===== src/rtl/alu_share_arb.sv =====
// Shared-ALU arbiter: lets NUM_REQ requesters take turns on one combinational
// ALU with valid/ready handshakes. Only one operation is in flight at a time.
//   clk, rst_n       clock (rising edge) and asynchronous active-low reset
//   req_valid_i      per-requester operation pending
//   req_alu_in_i     per-requester operands and opcode
//   req_ready_o      grant, one-hot, combinational in the accepting cycle
//   alu_in_o         operands to the ALU (driven only in EXEC, else zero)
//   alu_res_i/zero_i ALU result and zero flag
//   rsp_valid_o      result valid, one-hot to the owning requester
//   rsp_ready_i      per-requester result consume
//   rsp_data_o/zero_o registered result, held until the owner consumes it
//   busy_o           a transaction is in flight

package alu_share_arb_pkg;
  localparam int unsigned DATA_W = 32;
  localparam int unsigned OP_W   = 4;

  typedef enum logic [OP_W-1:0] {
    ALU_ADD  = 4'd0,
    ALU_SUB  = 4'd1,
    ALU_AND  = 4'd2,
    ALU_OR   = 4'd3,
    ALU_XOR  = 4'd4,
    ALU_SLT  = 4'd5,
    ALU_SLTU = 4'd6
  } alu_op_e;

  typedef struct packed {
    logic [DATA_W-1:0] a;
    logic [DATA_W-1:0] b;
    alu_op_e           op;
  } alu_in_t;
endpackage

module alu_share_arb
  import alu_share_arb_pkg::*;
#(
  parameter int unsigned NUM_REQ = 2,
  parameter bit          RR_EN   = 1'b1
) (
  input  logic               clk,
  input  logic               rst_n,
  input  logic [NUM_REQ-1:0] req_valid_i,
  input  alu_in_t            req_alu_in_i [NUM_REQ],
  output logic [NUM_REQ-1:0] req_ready_o,
  output alu_in_t            alu_in_o,
  input  logic [DATA_W-1:0]  alu_res_i,
  input  logic               alu_zero_i,
  output logic [NUM_REQ-1:0] rsp_valid_o,
  input  logic [NUM_REQ-1:0] rsp_ready_i,
  output logic [DATA_W-1:0]  rsp_data_o,
  output logic               rsp_zero_o,
  output logic               busy_o
);

  localparam int unsigned IDX_W = (NUM_REQ > 1) ? $clog2(NUM_REQ) : 1;

  typedef enum logic [1:0] {
    S_IDLE = 2'd0,
    S_EXEC = 2'd1,
    S_RESP = 2'd2
  } state_e;

  state_e            state_q, state_d;
  logic [IDX_W-1:0]  rr_ptr_q, rr_ptr_d;
  logic [IDX_W-1:0]  owner_q, owner_d;
  alu_in_t           op_q, op_d;
  logic [DATA_W-1:0] rsp_data_q, rsp_data_d;
  logic              rsp_zero_q, rsp_zero_d;

  logic              win_found;
  logic [IDX_W-1:0]  win_idx;
  int unsigned       cand;
  int unsigned       nxt_ptr;
  logic              rsp_hs;
  logic              grant_en;

  // Winner search: rotate from rr_ptr (round-robin) or from 0 (fixed priority)
  always_comb begin : arb
    win_found = 1'b0;
    win_idx   = '0;
    cand      = 0;
    for (int unsigned off = 0; off < NUM_REQ; off++) begin
      cand = RR_EN ? (32'(rr_ptr_q) + off) : off;
      if (cand >= NUM_REQ) cand = cand - NUM_REQ;
      if (!win_found && req_valid_i[IDX_W'(cand)]) begin
        win_found = 1'b1;
        win_idx   = IDX_W'(cand);
      end
    end
    nxt_ptr = 32'(win_idx) + 32'd1;
    if (nxt_ptr >= NUM_REQ) nxt_ptr = 0;
  end

  // A new grant is possible from IDLE, or from RESP in the owner's consume cycle
  assign rsp_hs   = (state_q == S_RESP) && rsp_ready_i[owner_q];
  assign grant_en = win_found && ((state_q == S_IDLE) || rsp_hs);

  // Next-state and output decode
  always_comb begin : fsm
    state_d     = state_q;
    rr_ptr_d    = rr_ptr_q;
    owner_d     = owner_q;
    op_d        = op_q;
    rsp_data_d  = rsp_data_q;
    rsp_zero_d  = rsp_zero_q;
    req_ready_o = '0;
    rsp_valid_o = '0;
    alu_in_o    = '0;

    unique case (state_q)
      S_IDLE: begin
        if (grant_en) state_d = S_EXEC;
      end
      S_EXEC: begin
        alu_in_o   = op_q;
        rsp_data_d = alu_res_i;
        rsp_zero_d = alu_zero_i;
        state_d    = S_RESP;
      end
      S_RESP: begin
        rsp_valid_o[owner_q] = 1'b1;
        if (rsp_hs) state_d = win_found ? S_EXEC : S_IDLE;
      end
      default: state_d = S_IDLE;
    endcase

    if (grant_en) begin
      req_ready_o[win_idx] = 1'b1;
      op_d                 = req_alu_in_i[win_idx];
      owner_d              = win_idx;
      if (RR_EN) rr_ptr_d  = IDX_W'(nxt_ptr);
    end
  end

  // State and datapath registers
  always_ff @(posedge clk or negedge rst_n) begin : regs
    if (!rst_n) begin
      state_q    <= S_IDLE;
      rr_ptr_q   <= '0;
      owner_q    <= '0;
      op_q       <= '0;
      rsp_data_q <= '0;
      rsp_zero_q <= 1'b0;
    end else begin
      state_q    <= state_d;
      rr_ptr_q   <= rr_ptr_d;
      owner_q    <= owner_d;
      op_q       <= op_d;
      rsp_data_q <= rsp_data_d;
      rsp_zero_q <= rsp_zero_d;
    end
  end

  assign rsp_data_o = rsp_data_q;
  assign rsp_zero_o = rsp_zero_q;
  assign busy_o     = (state_q != S_IDLE);

endmodule


===== config.mk =====
export PLATFORM = asap7
export DESIGN_NAME = alu_share_arb
export DESIGN_NICKNAME = d
export VERILOG_FILES = /design/src/rtl/alu_share_arb.sv
export SDC_FILE = /design/constraint.sdc
export NUM_CORES = 1
export LEC_CHECK = 0
export ABC_AREA = 1
export BUFFER_PORTS_ARGS = -buffer_cell BUFx4_ASAP7_75t_R
export CAP_MARGIN = 30
export CORE_MARGIN = 0.5
export CORE_UTILIZATION = 47
export CORNER = TC
export DETAILED_ROUTE_END_ITERATION = 8
export PLACE_DENSITY_LB_ADDON = 0.3
export SETUP_SLACK_MARGIN = 10.0
export SYNTH_ARGS = -nofsm -noshare
export SYNTH_HDL_FRONTEND = slang
export SYNTH_SLANG_ARGS = --single-unit

===== constraint.sdc =====
# times in ps, capacitances in fF
create_clock -name clk -period 220 [get_ports clk]
set_input_delay 22 -clock clk [delete_from_list [all_inputs] [get_ports clk]]
set_output_delay 22 -clock clk [all_outputs]
set_load 10 [all_outputs]

======== After elaboration in Yosys (flattened, before gate mapping) ========
Index checks and enable logic that the tools add are counted.
word-level totals
  register bits ........................... 105
  input port bits ......................... 175
  output and inout bits ................... 106
  word-level logic and storage cells ...... 64
cells by class
  add/subtract/negate cells ............... 4
  order comparisons ....................... 10
  eq/ne operators ......................... 4
  multiplexer cells ....................... 27
  bitwise gates (word level) .............. 1
  reductions and logical operators ........ 10
operator list
  operator               number
  $mux W68               4
  $mux W1                16
  $lt A1 B2 Y1 const B   4
  $mux W2                4
  $ge A2 B2 Y1 const B   3
  $pmux W2 S3            1
  $logic_and A1 B1 Y1    5
  $add A1 B1 Y2 const B  2
  $ne A2 B2 Y1 const B   2
  $demux W1 S1           2
  $eq A2 B1 Y1 const B   1
  $eq A2 B2 Y1 const B   1
  $ge A1 B1 Y1 const B   2
  $ge A1 B2 Y1 const B   1
  $logic_not A2 Y1       1
  $not A1 Y2             1
  $reduce_and A2 Y1      1
  $reduce_bool A2 Y1     1
  $sub A1 B1 Y1 const B  2
  $logic_not A1 Y1       1
  $logic_or A1 B1 Y1     1

======== Depth between registers and ports, before layout ========
Gate-level depths: netlist (run 1).
  depth after elaboration ................. 13
  gate-level depth with buffers ........... 7
  mapped depth without buffers ............ 5

======== Least setup slack after synthesis (run 1) ========
Ideal clock, no wire load.
  kind .................................... register -> output
  start ................................... register state_q[0]
  end ..................................... output port alu_in_o[10] (netlist name)
  data arrival time ....................... 235.5 ps
  required time ........................... 198.0 ps
  setup slack ............................. -37.5 ps
  cell stages (with the launch flop) ...... 5
  path buffers ............................ 2
  path through ............................ DFFASRHQNx1 INVx1 BUFx3 BUFx2 AND3x1
RTL lines
  item                      line  RTL
  start: declaration        64    state_e state_q, state_d;
  start signal: assignment  146   state_q <= state_d;
  end: declaration          46    output alu_in_t alu_in_o,

======== Final worst setup path (run 1) ========
  start ................................... register rr_ptr_q
  end ..................................... register op_q[21] (netlist name)
between the ends
  cells in the longest elaborated chain, start to end .. 12
RTL lines
  item                                                  line  RTL
  start: declaration                                    65    logic [IDX_W-1:0] rr_ptr_q, rr_ptr_d;
  start signal: assignment                              147   rr_ptr_q <= rr_ptr_d;
  $ge A1 B2 Y1 / $sub A1 B1 Y1 (equally long branches)  85    if (cand >= NUM_REQ) cand = cand - NUM_REQ;
  $mux W1                                               85
  $mux W1 (not written as such) (2 in a row)            86    if (!win_found && req_valid_i[IDX_W'(cand)]) begin
  $mux W1                                               86
  $logic_not A1 Y1                                      86
  $logic_and A1 B1 Y1                                   86
  $mux W1                                               86
  $not A1 Y2 (not written as such)                      130   op_d = req_alu_in_i[win_idx];
  $mux W68 (not written as such) (3 in a row)           130
  end signal: assignment                                149   op_q <= op_d;
  end: declaration                                      67    alu_in_t op_q, op_d;
Parallel ways exist; a longest one is shown, timed or not. The select of a mux whose other input is x is not followed.
A chain may end at the register's enable or synchronous reset.

==> impl_results.md, run 1 <==
- CTS tree: done
- Die height: 15.9 um
- Peak supply drop: 14.2 mV
- Largest family of logic cells by synthesized area: compound AO/OA/AOI/OAI gates
- Routed Wire Length: 4290 um
- Fraction of registers with async set/reset: 100%
- Crit path required time: 273 ps
- TritonCTS Sinks: 105
- Setup Skew: 5.04 ps
- P_int: 0.00335 W
- Post-synth top cells: OAI21x1 (211), INVx1 (176), DFFASRHQNx1 (105)
- Root buf cell: BUFx4
- Crit. End Element: flip-flop
- Final setup viols: 179
- Leak Pwr: 194 nW
- Port Buffers: 280
- Initial Util: 48.3%
- Drt drc: 0
- Dpl cells: 1252
- FF-to-FF Start: rr_ptr_q
- N_diodes: 0
- Num ports: 281
- Gr usage total: 18.4%
- Die footprint: 252 um2
- Total CTS buffers: 9
- Fin crit share: 137%
- Worst skew pair latency: 69 ps
- Synth cell types: 21
- CTS Buffer Depth: 2
- Reg power frac: 17.4%
- Reg clk slew, reported paths: 37 ps
- Iter 0 DRT Violations: 219
- Routed vias/inst: 6.86
- Gate power share: 77.1%
- Switching share of power: 47.4%
- Syn Area/Cell: 0.134 um2
- Final std cells w/o fill: 1639
- Wire length on M4: 523 um
- Hold Crit Start: req_alu_in_i[54]
- Synth Warn #: 1
- Drt first pass iters: 4
- Crit path launch type: flip-flop
- Area leader, netlist: DFFASRHQNx1
- WL M3: 2400 um
- Post-route ant nets: 0
- Fmax: 3320 MHz
- Compound-gate portion of the synthesized area: 26.6%
- Share of the synthesized area in the top cell type: 38.2%
- Final instance area: 197 um2
- Switch Pwr: 0.00301 W
- Max_cap viols: 0
- Routability congestion estimate: 0.547
- #FFs+latches synth: 105
- Hold Vio Cnt, Final: 0
- Failing checks: setup timing
- Placed Instance Area: 147 um2
- Ys flop type: DFFASRHQNx1
- Crit path max fanout: 68
- DR vias: 11200
- Synth-to-Final Area Change: 89.6%
- Unrepaired setup endpoints after global routing: yes
- Hold Crit Class: in -> reg
- GRT overflow: 0
- Area share of and/or/nand/nor cells after synthesis: 20.1%
- Final setup TNS: -10944 ps
- H-tree Lvls: 3
- Die width: 15.9 um
- Critical Path Start: rr_ptr_q
- Slew @ Worst Pin: 210 ps
- First-pass GRT wire length: 5680 um
- Seq/Total Area, Yosys: 38.2%
- Clock share of power: 5.4%
- WS Path Type: reg -> reg
- Outcome: finished, violations left
- Syn Std Cell Area: 104 um2
- Fin worst setup slack: -81.3 ps
- Adder-cell share of the synthesized area: 0%
- Vias in the first global route: 10700
- Worst hold stages: 6
- Largest net degree at the start of global routing: 69
- Clock period minus worst slack: 301 ps
- R2r worst-path depth: 5
- Post-synthesis xor/xnor area fraction: 0%
- Std-Cell Rows: 54
- Detailed Place HPWL: 1860 um
- Share of layout cells above drive strength 1: 53.6%
- Critical path data arrival time: 354 ps
- Final Slew Violations: 0
- M2 wire length: 1100 um
- PwrDens: 32200 nW/um2
- Syn Inst Count: 779
- Core area: 216 um2
- Final net count: 1701
- Synth top area cells: DFFASRHQNx1 (38%), OAI21x1 (24%), NAND3x1 (10%), INVx1 (7.4%), AND3x1 (5.7%)
- Routed len/inst: 2.62 um
- Worst relative slew slack: 34.3%
- Most frequent cell after synthesis: OAI21x1
## cell type report
cell class | count | area [um2]
Timing Repair Buffer | 699 | 81.6
Multi-Input combinational cell | 427 | 58.2
Sequential cell | 105 | 39.8
Fill cell | 567 | 18.3
Inverter | 179 | 7.99
Tie cell | 105 | 4.59
Tap cell | 108 | 3.15
Clock buffer | 10 | 1.12
Clock inverter | 6 | 1.05
## sequential cells by signal (all words and copies together) (netlist names)
name	count
op_q	68
owner_q	1
rr_ptr_q	1
rsp_data_o	32
rsp_zero_o	1
state_q	2
## through the flow
step / worst slack, ps / hold slack, ps / util, % / total power, W
3_3_place_gp: -12.1 / 40.9 / 67.9 / 0.00441
6_report: -81.3 / 5.38 / 91.5 / 0.00636
4_1_cts: -70.6 / -7.26 / 88.3 / 0.00583
3_5_place_dp: -15.2 / 41.7 / 67.9 / 0.00443
5_1_grt: -84.1 / 2.76 / 91.5 / 0.00646
2_1_floorplan: -17.2 / 0.837 / - / 0.00380
## metal layers
metal | up-vias | global-route usage [%] | part of all wire (%)
M1 | 3864 | - | -
M2 | 6000 | 35.0 | 26
M3 | 1136 | 42.6 | 56
M4 | 235 | 5.77 | 12
M5 | 4 | 5.34 | 6.0
M6 | 2 | 0 | 0.093
M7 | - | 0 | 0.093
## cells in the final DEF, fill, tap and decap left out, types with 2 or more instances in the layout
master | netlist | routed
BUFx6f | 17 | 77
OAI21x1 | 211 | 211
TIEHIx1 | 1 | 105
BUFx4f | 7 | 5
NAND2x1 | 4 | 2
BUFx10 | 0 | 3
NOR2x1 | 37 | 13
INVx3 | 0 | 4
BUFx4 | 0 | 187
NAND3x1 | 68 | 68
BUFx3 | 12 | 67
INVx2 | 2 | 2
NOR2x2 | 1 | 25
INVx1 | 176 | 173
AO21x1 | 33 | 33
BUFx2 | 24 | 274
BUFx12f | 0 | 93
INVx4 | 1 | 2
NAND2x2 | 2 | 4
AND3x4 | 0 | 68
DFFASRHQNx1 | 105 | 105
## worst max-delay path, cell delays in order, from the launching register on
cell         delay, ps
DFFASRHQNx1         73
NAND2x2             17
BUFx24              36
NAND3x1             53
OAI21x1             23
OAI21x1             17
## kinds of logic (layout without fill, tap and decap cells)
logic type,Yosys count,count (layout)
and+or+nand+nor,181,181
DFF,105,105
other,1,105
AOI/OAI and AO/OA,246,246
buffers and inverters,246,894
## power groups by stage
| stage | Sequential, W | Combinational (W) | Clock [W] |
|---|---|---|---|
| 3_3_place_gp | 0.00111 | 0.00329 | 0 |
| 4_1_cts | 0.00108 | 0.00442 | 0.000331 |
| 3_5_place_dp | 0.00112 | 0.00331 | 0 |
| 2_1_floorplan | 0.00111 | 0.00269 | 0 |
| 5_1_grt | 0.00111 | 0.00499 | 0.000356 |
| 6_report | 0.00111 | 0.00490 | 0.000345 |
## final timing paths
path / to / slack, ps
worst min-delay path: op_q[54] / 5
min in group asynchronous: op_q[32] / 6
worst min register to register: op_q[31] / 66
max in group asynchronous: rsp_data_o[15] / 149
worst max-delay path: op_q[21] / -81
worst max register to register: op_q[21] / -81
## timing repair
item | CTS | global route
setup buffers | 53 | 26
hold endpoints to repair | 132 | 5
resized for setup | 292 | 130
setup endpoints to repair | 206 | 211
hold buffers | 269 | 5
cloned | 22 | 3
pin swaps | 37 | 34
Note: power is estimated with default switching activity, not from simulation.
==> run 2, diff against run 1 <==
--- a/config.mk
+++ b/config.mk
@@ -6,13 +6,14 @@
 export NUM_CORES = 1
 export LEC_CHECK = 0
 export ABC_AREA = 1
-export BUFFER_PORTS_ARGS = -buffer_cell BUFx4_ASAP7_75t_R
+export BUFFER_PORTS_ARGS = -buffer_cell BUFx2_ASAP7_75t_R
 export CAP_MARGIN = 30
 export CORE_MARGIN = 0.5
 export CORE_UTILIZATION = 47
 export CORNER = TC
 export DETAILED_ROUTE_END_ITERATION = 8
 export PLACE_DENSITY_LB_ADDON = 0.3
+export RECOVER_POWER = 50
 export SETUP_SLACK_MARGIN = 10.0
 export SYNTH_ARGS = -nofsm -noshare
 export SYNTH_HDL_FRONTEND = slang
==> run 2 against run 1 <==
The run ends with hold timing, setup timing unresolved. Register-to-register slack gained 14 ps. Maximum frequency shrank 1.7%. Cell count increased by 5.2%. Count of clock-buffer cells in the layout decreased by 1. Sequential share of layout area shrank 0.32 points. Wire length is 9.4% higher. Clock power is 3% lower. Die area stayed put. Flip-flop and latch count is the same. Total power rose by 2.2%. First-iteration DRC count increased by 15%. Critical endpoint is now req_ready_o[0]. Largest power group unchanged. Highest routed layer is now M5.
==> impl_results.md, run 2 (same netlist as run 1, synthesis figures left out) <==
- Vias in the first global route: 10100
- Worst Hold Slack: -1.20 ps
- Reg with most FFs: op_q
- Die width: 15.9 um
- Iter 0 DRT Violations: 251
- Critical path data arrival time: 284 ps
- First-pass GRT wire length: 5180 um
- Critical-path top delay cell: DFFASRHQNx1
- Fin util: 93.0%
- GRT overflow: 0
- Peak supply drop: 13.6 mV
- CP cell instances: BUFx3 -> BUFx6f -> OAI21x1 -> OAI21x1 -> BUFx6f -> NOR2x2 -> BUFx6f
- Reg power frac: 17.3%
- Crit path launch type: flip-flop
- Outcome: finished, violations left
- Root buf cell: BUFx4
- FF-to-FF Start: owner_q
- Hold Crit Start: req_alu_in_i[89]
- CTS Buffer Depth: 2
- WS Path Type: reg -> out
- Total CTS buffers: 9
- Routed Wire Length: 4700 um
- CP max stage delay: 68 ps
- Crit path required time: 198 ps
- Failing checks: hold timing, setup timing
- Max_cap viols: 0
- Routed vias/inst: 6.90
- Final setup TNS: -10320 ps
- Switch Pwr: 0.00311 W
- Largest net degree at the start of global routing: 43
- Clock period minus worst slack: 306 ps
- Switching share of power: 47.8%
- Fin worst setup slack: -86.5 ps
- Gr usage total: 16.6%
- P_int: 0.00339 W
- CTS tree: done
- PwrDens: 32400 nW/um2
- Detailed Place HPWL: 1870 um
- Commonest non-fill, non-tap cell in the layout: BUFx2
- Final Slew Violations: 0
- TritonCTS Sinks: 105
- Fillers: 525
- Slew @ Worst Pin: 204 ps
- Critical Path Start: owner_q
- DR vias: 11900
- Port Buffers: 280
- Crit. End Element: output pin
- Most frequent cells in the layout: BUFx2 (529), OAI21x1 (211), INVx1 (172)
- Leak Pwr: 196 nW
- Share of layout cells above drive strength 1: 56.6%
- H-tree Lvls: 3
- Routability congestion estimate: 0.550
- M4 demand-to-capacity share in global routing: 4.79%
- Std-Cell Rows: 54
- Max FFs per register: 68
- Fin crit share: 139%
- Hold Crit Class: in -> reg
- Routed len/inst: 2.72 um
- Core area: 216 um2
- Worst hold stages: 5
- Drt first pass iters: 4
- Initial Util: 48.3%
- Final net count: 1786
- R2r worst-path depth: 11
- Hold Vio Cnt, Final: 2
- Gate power share: 77.5%
- Synth-to-Final Area Change: 92.6%
- Num ports: 281
- N_diodes: 0
- Most used cell, CP: BUFx6f
- Reg clk slew, reported paths: 40 ps
- Clock share of power: 5.1%
- Post-route ant nets: 0
- Gr busiest metal: M3
- Worst relative slew slack: 36.2%
- M3 GRT Util: 37.4%
- CP Depth: 7
- Unrepaired setup endpoints after global routing: yes
- M2 Resource Use GR: 34.6%
- Worst path bufs/invs: 4
- Die height: 15.9 um
- Drt drc: 0
- Die footprint: 252 um2
- Crit path max-delay family: buffers and inverters
- Setup Skew: 7.09 ps
- Fmax: 3260 MHz
- Crit path max fanout: 2
- Worst skew pair latency: 71 ps
- Final setup viols: 183
==> run 2: cell types whose count changed in the layout (fill, tap and decap cells not counted), moves of 2 or more <==
cell,change
INVx5,+2
BUFx3,-13
BUFx4,-178
NAND2x1,-2
BUFx2,+255
BUFx10,-3
NOR2x2,+7
BUFx4f,-3
NAND2x2,+2
BUFx6f,+21
BUFx12f,+5
NOR2x1,-6
==> run 2: cell type report <==
class / count / area [um2] / share of cell area (%)
timing repair buffer: 783 / 84.2 / 42.0
multi-input combinational: 428 / 58.8 / 29.3
sequential: 105 / 39.8 / 19.8
inverter: 179 / 8.02 / 4.00
tie: 105 / 4.59 / 2.29
tap: 108 / 3.15 / 1.57
clock inverter: 7 / 1.14 / 0.567
clock buffer: 9 / 0.919 / 0.458
==> run 2: per-layer routing <==
metal	part of all wire [%]	wire, um
M7	0	0
M6	0	0
M5	5.8	272
M4	13	623
M3	55	2600
M2	26	1200
==> run 2: power by group through the flow <==
stage | clock [W] | combinational [W] | sequential [W]
finish | 0.000335 | 0.00504 | 0.00112
global route | 0.000340 | 0.00512 | 0.00113
CTS | 0.000315 | 0.00394 | 0.00109
detailed placement | 0 | 0.00314 | 0.00112
global placement | 0 | 0.00312 | 0.00111
floorplan | 0 | 0.00269 | 0.00111
==> run 2: path summary, 6_finish.rpt <==
path | endpoint | slack, ps
min | op_q[21] | -1
min reg2reg | op_q[10] | 65
min in group asynchronous | op_q[8] | 35
max | req_ready_o[0] | -86
max reg2reg | op_q[64] | -67
max in group asynchronous | op_q[38] | 117
==> run 2: timing repair <==
item	4_1_cts	5_1_grt
gates resized for setup	282	298
setup buffers	22	51
endpoints found under the setup margin	196	211
cloned	19	16
hold buffers	264	90
hold endpoints to repair	129	90
pin swaps	25	48
==> run 2: through the flow <==
step | total power [W] | std cells | cell area [um2] | setup WS, ps | hold WS [ps]
floorplan | 0.00380 | 883 | 116 | -17.2 | 0.837
CTS | 0.00535 | 1576 | 175 | -74.7 | -17.5
detailed placement | 0.00426 | 1256 | 139 | -12.9 | 34.2
global route | 0.00659 | 1724 | 201 | -91.7 | -2.32
finish | 0.00650 | 1724 | 201 | -86.5 | -1.20
global placement | 0.00423 | 1256 | 139 | -10.5 | 34.8
==> run 2: worst register-to-register path, delay by kind of cell (launching register included) <==
kind,cells,stage delay (ps)
compound gates,3,42
buf+inv,7,153
flops,1,67
simple gates,1,8
==> run 3, diff against run 2 <==
--- a/config.mk
+++ b/config.mk
@@ -8,11 +8,10 @@
 export ABC_AREA = 1
 export BUFFER_PORTS_ARGS = -buffer_cell BUFx2_ASAP7_75t_R
 export CAP_MARGIN = 30
-export CORE_MARGIN = 0.5
 export CORE_UTILIZATION = 47
 export CORNER = TC
 export DETAILED_ROUTE_END_ITERATION = 8
-export PLACE_DENSITY_LB_ADDON = 0.3
+export PLACE_DENSITY = 0.79
 export RECOVER_POWER = 50
 export SETUP_SLACK_MARGIN = 10.0
 export SYNTH_ARGS = -nofsm -noshare
==> run 3 against run 2 <==
The flow finishes with violations (hold timing, capacitance limit, slew limit, setup timing). Count of clock-buffer cells in the layout unchanged. Cell count down 0.75%. Clock power grew 2%. Clock skew down 0.56 ps. First-iteration DRC count shrank 33%. Wire length grew 1.6%. Worst setup slack improved by 7.0 ps. Critical endpoint is now alu_in_o[2]. Largest power group unchanged.
==> impl_results.md, run 3 (same netlist as run 1, synthesis figures left out) <==
- Outcome: finished, violations left
- Failing checks: hold timing, capacitance limit, slew limit, setup timing
- Max_cap viols: 1
- H-tree Lvls: 3
- Slew @ Worst Pin: 503 ps
- Worst Hold Slack: -0.443 ps
- Fin worst setup slack: -79.5 ps
- GRT overflow: 0
- Final std cells w/o fill: 1711
- Routed Wire Length: 4770 um
- Detailed Place HPWL: 1990 um
- Switching share of power: 48.2%
- Crit path required time: 198 ps
- Iter 0 DRT Violations: 168
- Fin crit share: 136%
- WS Path Type: reg -> out
- Unrepaired setup endpoints after global routing: yes
- Worst relative slew slack: -57.2%
- Vias in the first global route: 10600
- Num ports: 281
- Gr usage total: 16.8%
- Worst skew pair latency: 71 ps
- Commonest non-fill, non-tap cell in the layout: BUFx2
- Largest net degree at the start of global routing: 106
- P_int: 0.00327 W
- WL M3: 2630 um
- Most frequent cells in the layout: BUFx2 (535), OAI21x1 (211), INVx1 (173)
- Port Buffers: 280
- Dpl cells: 1259
- Root buf cell: BUFx4
- Die height: 16.9 um
- Drt drc: 0
- Fillers: 601
- Die width: 16.9 um
- Peak supply drop: 12.6 mV
- Reg with most FFs: op_q
- Final instance area: 197 um2
- Routed vias/inst: 6.98
- Std-Cell Rows: 54
- M2 wire length: 1250 um
- Routability congestion estimate: 0.574
- Crit path launch type: flip-flop
- Total Power: 0.00630 W
- Leak Pwr: 190 nW
- CTS Buffer Depth: 2
- Share of layout cells above drive strength 1: 54.7%
- Setup Skew: 6.53 ps
- Placed Instance Area: 139 um2
- Gate power share: 76.8%
- Clock share of power: 5.4%
- Post-route ant nets: 0
- Critical path data arrival time: 277 ps
- Clock period minus worst slack: 299 ps
- Total CTS buffers: 9
- Routed len/inst: 2.79 um
- Reg clk slew, reported paths: 37 ps
- Hold Vio Cnt, Final: 1
- Core area: 217 um2
- Fmax: 3340 MHz
- TritonCTS Sinks: 105
- Crit path max fanout: 8
- Final Slew Violations: 106
- Initial Util: 48.1%
- Drt first pass iters: 3
- CTS tree: done
- First-pass GRT wire length: 5930 um
- Max FFs per register: 68
- Fin util: 90.9%
- Crit. End Element: output pin
- Wire length on M4: 637 um
- Reg power frac: 17.7%
- Synth-to-Final Area Change: 88.9%
- Final net count: 1773
- Die footprint: 285 um2
- DR vias: 11900
- PwrDens: 32000 nW/um2
- Switch Pwr: 0.00304 W
- Hold Crit Class: in -> reg
- N_diodes: 0
- Final setup viols: 181
## run 3: cell count changes in the layout (fill, tap and decap cells not counted), sizes merged
| cell | delta |
|---|---|
| BUF | -12 |
| NOR2 | -1 |
## run 3: worst paths after layout
kind / startpoint / endpoint / slack, ps / depth (start not counted)
max in group asynchronous: rst_n / op_q[43] / 5 / 5
worst min-delay path: req_alu_in_i[45] / op_q[45] / -0.4 / 6
worst max register to register: state_q[0] / rsp_data_o[29] / -66 / 9
worst min register to register: op_q[29] / op_q[29] / 65 / 3
worst max-delay path: state_q[0] / alu_in_o[2] / -79 / 5
min in group asynchronous: rst_n / rsp_data_o[17] / 106 / 5
## run 3: power groups by stage
| stage | Combinational, W | Clock, W | Sequential (W) |
|---|---|---|---|
| after global routing | 0.00492 | 0.000352 | 0.00113 |
| after floorplan | 0.00269 | 0 | 0.00111 |
| after detailed placement | 0.00315 | 0 | 0.00111 |
| final | 0.00484 | 0.000343 | 0.00112 |
| after global placement | 0.00313 | 0 | 0.00111 |
| after CTS | 0.00438 | 0.000325 | 0.00109 |
## run 3: repair_timing
action / CTS / global route
endpoints found under the hold margin: 207 / 83
hold buffers: 268 / 93
setup buffers: 38 / 22
pin swaps: 58 / 31
gates cloned: 22 / 1
gates resized for setup: 433 / 94
setup endpoints to repair: 211 / 211
## run 3: per-stage QoR
stage	setup WS (ps)	hold WS, ps	TNS (ps)
3_3_place_gp	-10.4	46.6	-435
4_1_cts	-75.9	-17.5	-8111
5_1_grt	-87.6	-3.33	-11332
3_5_place_dp	-12.8	46.8	-745
6_report	-79.5	-0.443	-10334
2_1_floorplan	-17.2	0.837	-1170
## run 3: final cells by class
type | count | area (um2) | share of cell area, %
sequential | 105 | 39.8 | 20.2
tap | 108 | 3.15 | 1.60
inverter | 179 | 8.03 | 4.08
clock inverter | 7 | 1.18 | 0.600
timing repair buffer | 771 | 81.8 | 41.6
tie | 105 | 4.59 | 2.33
clock buffer | 9 | 0.919 | 0.467
multi-input combinational | 427 | 57.2 | 29.1
## run 3: layer usage
metal  track usage [%]  vias up
M5                4.37        2
M3                38.5     1334
M7                   0        -
M1                   -     4008
M2                32.1     6349
M6                   0        2
M4                6.26      249
## run 3: worst max-delay path, cell delays in order, from the launching register on
cell	delay [ps]
DFFASRHQNx1	76
INVx3	21
BUFx6f	26
BUFx12f	21
AND3x4	31
BUFx12f	20
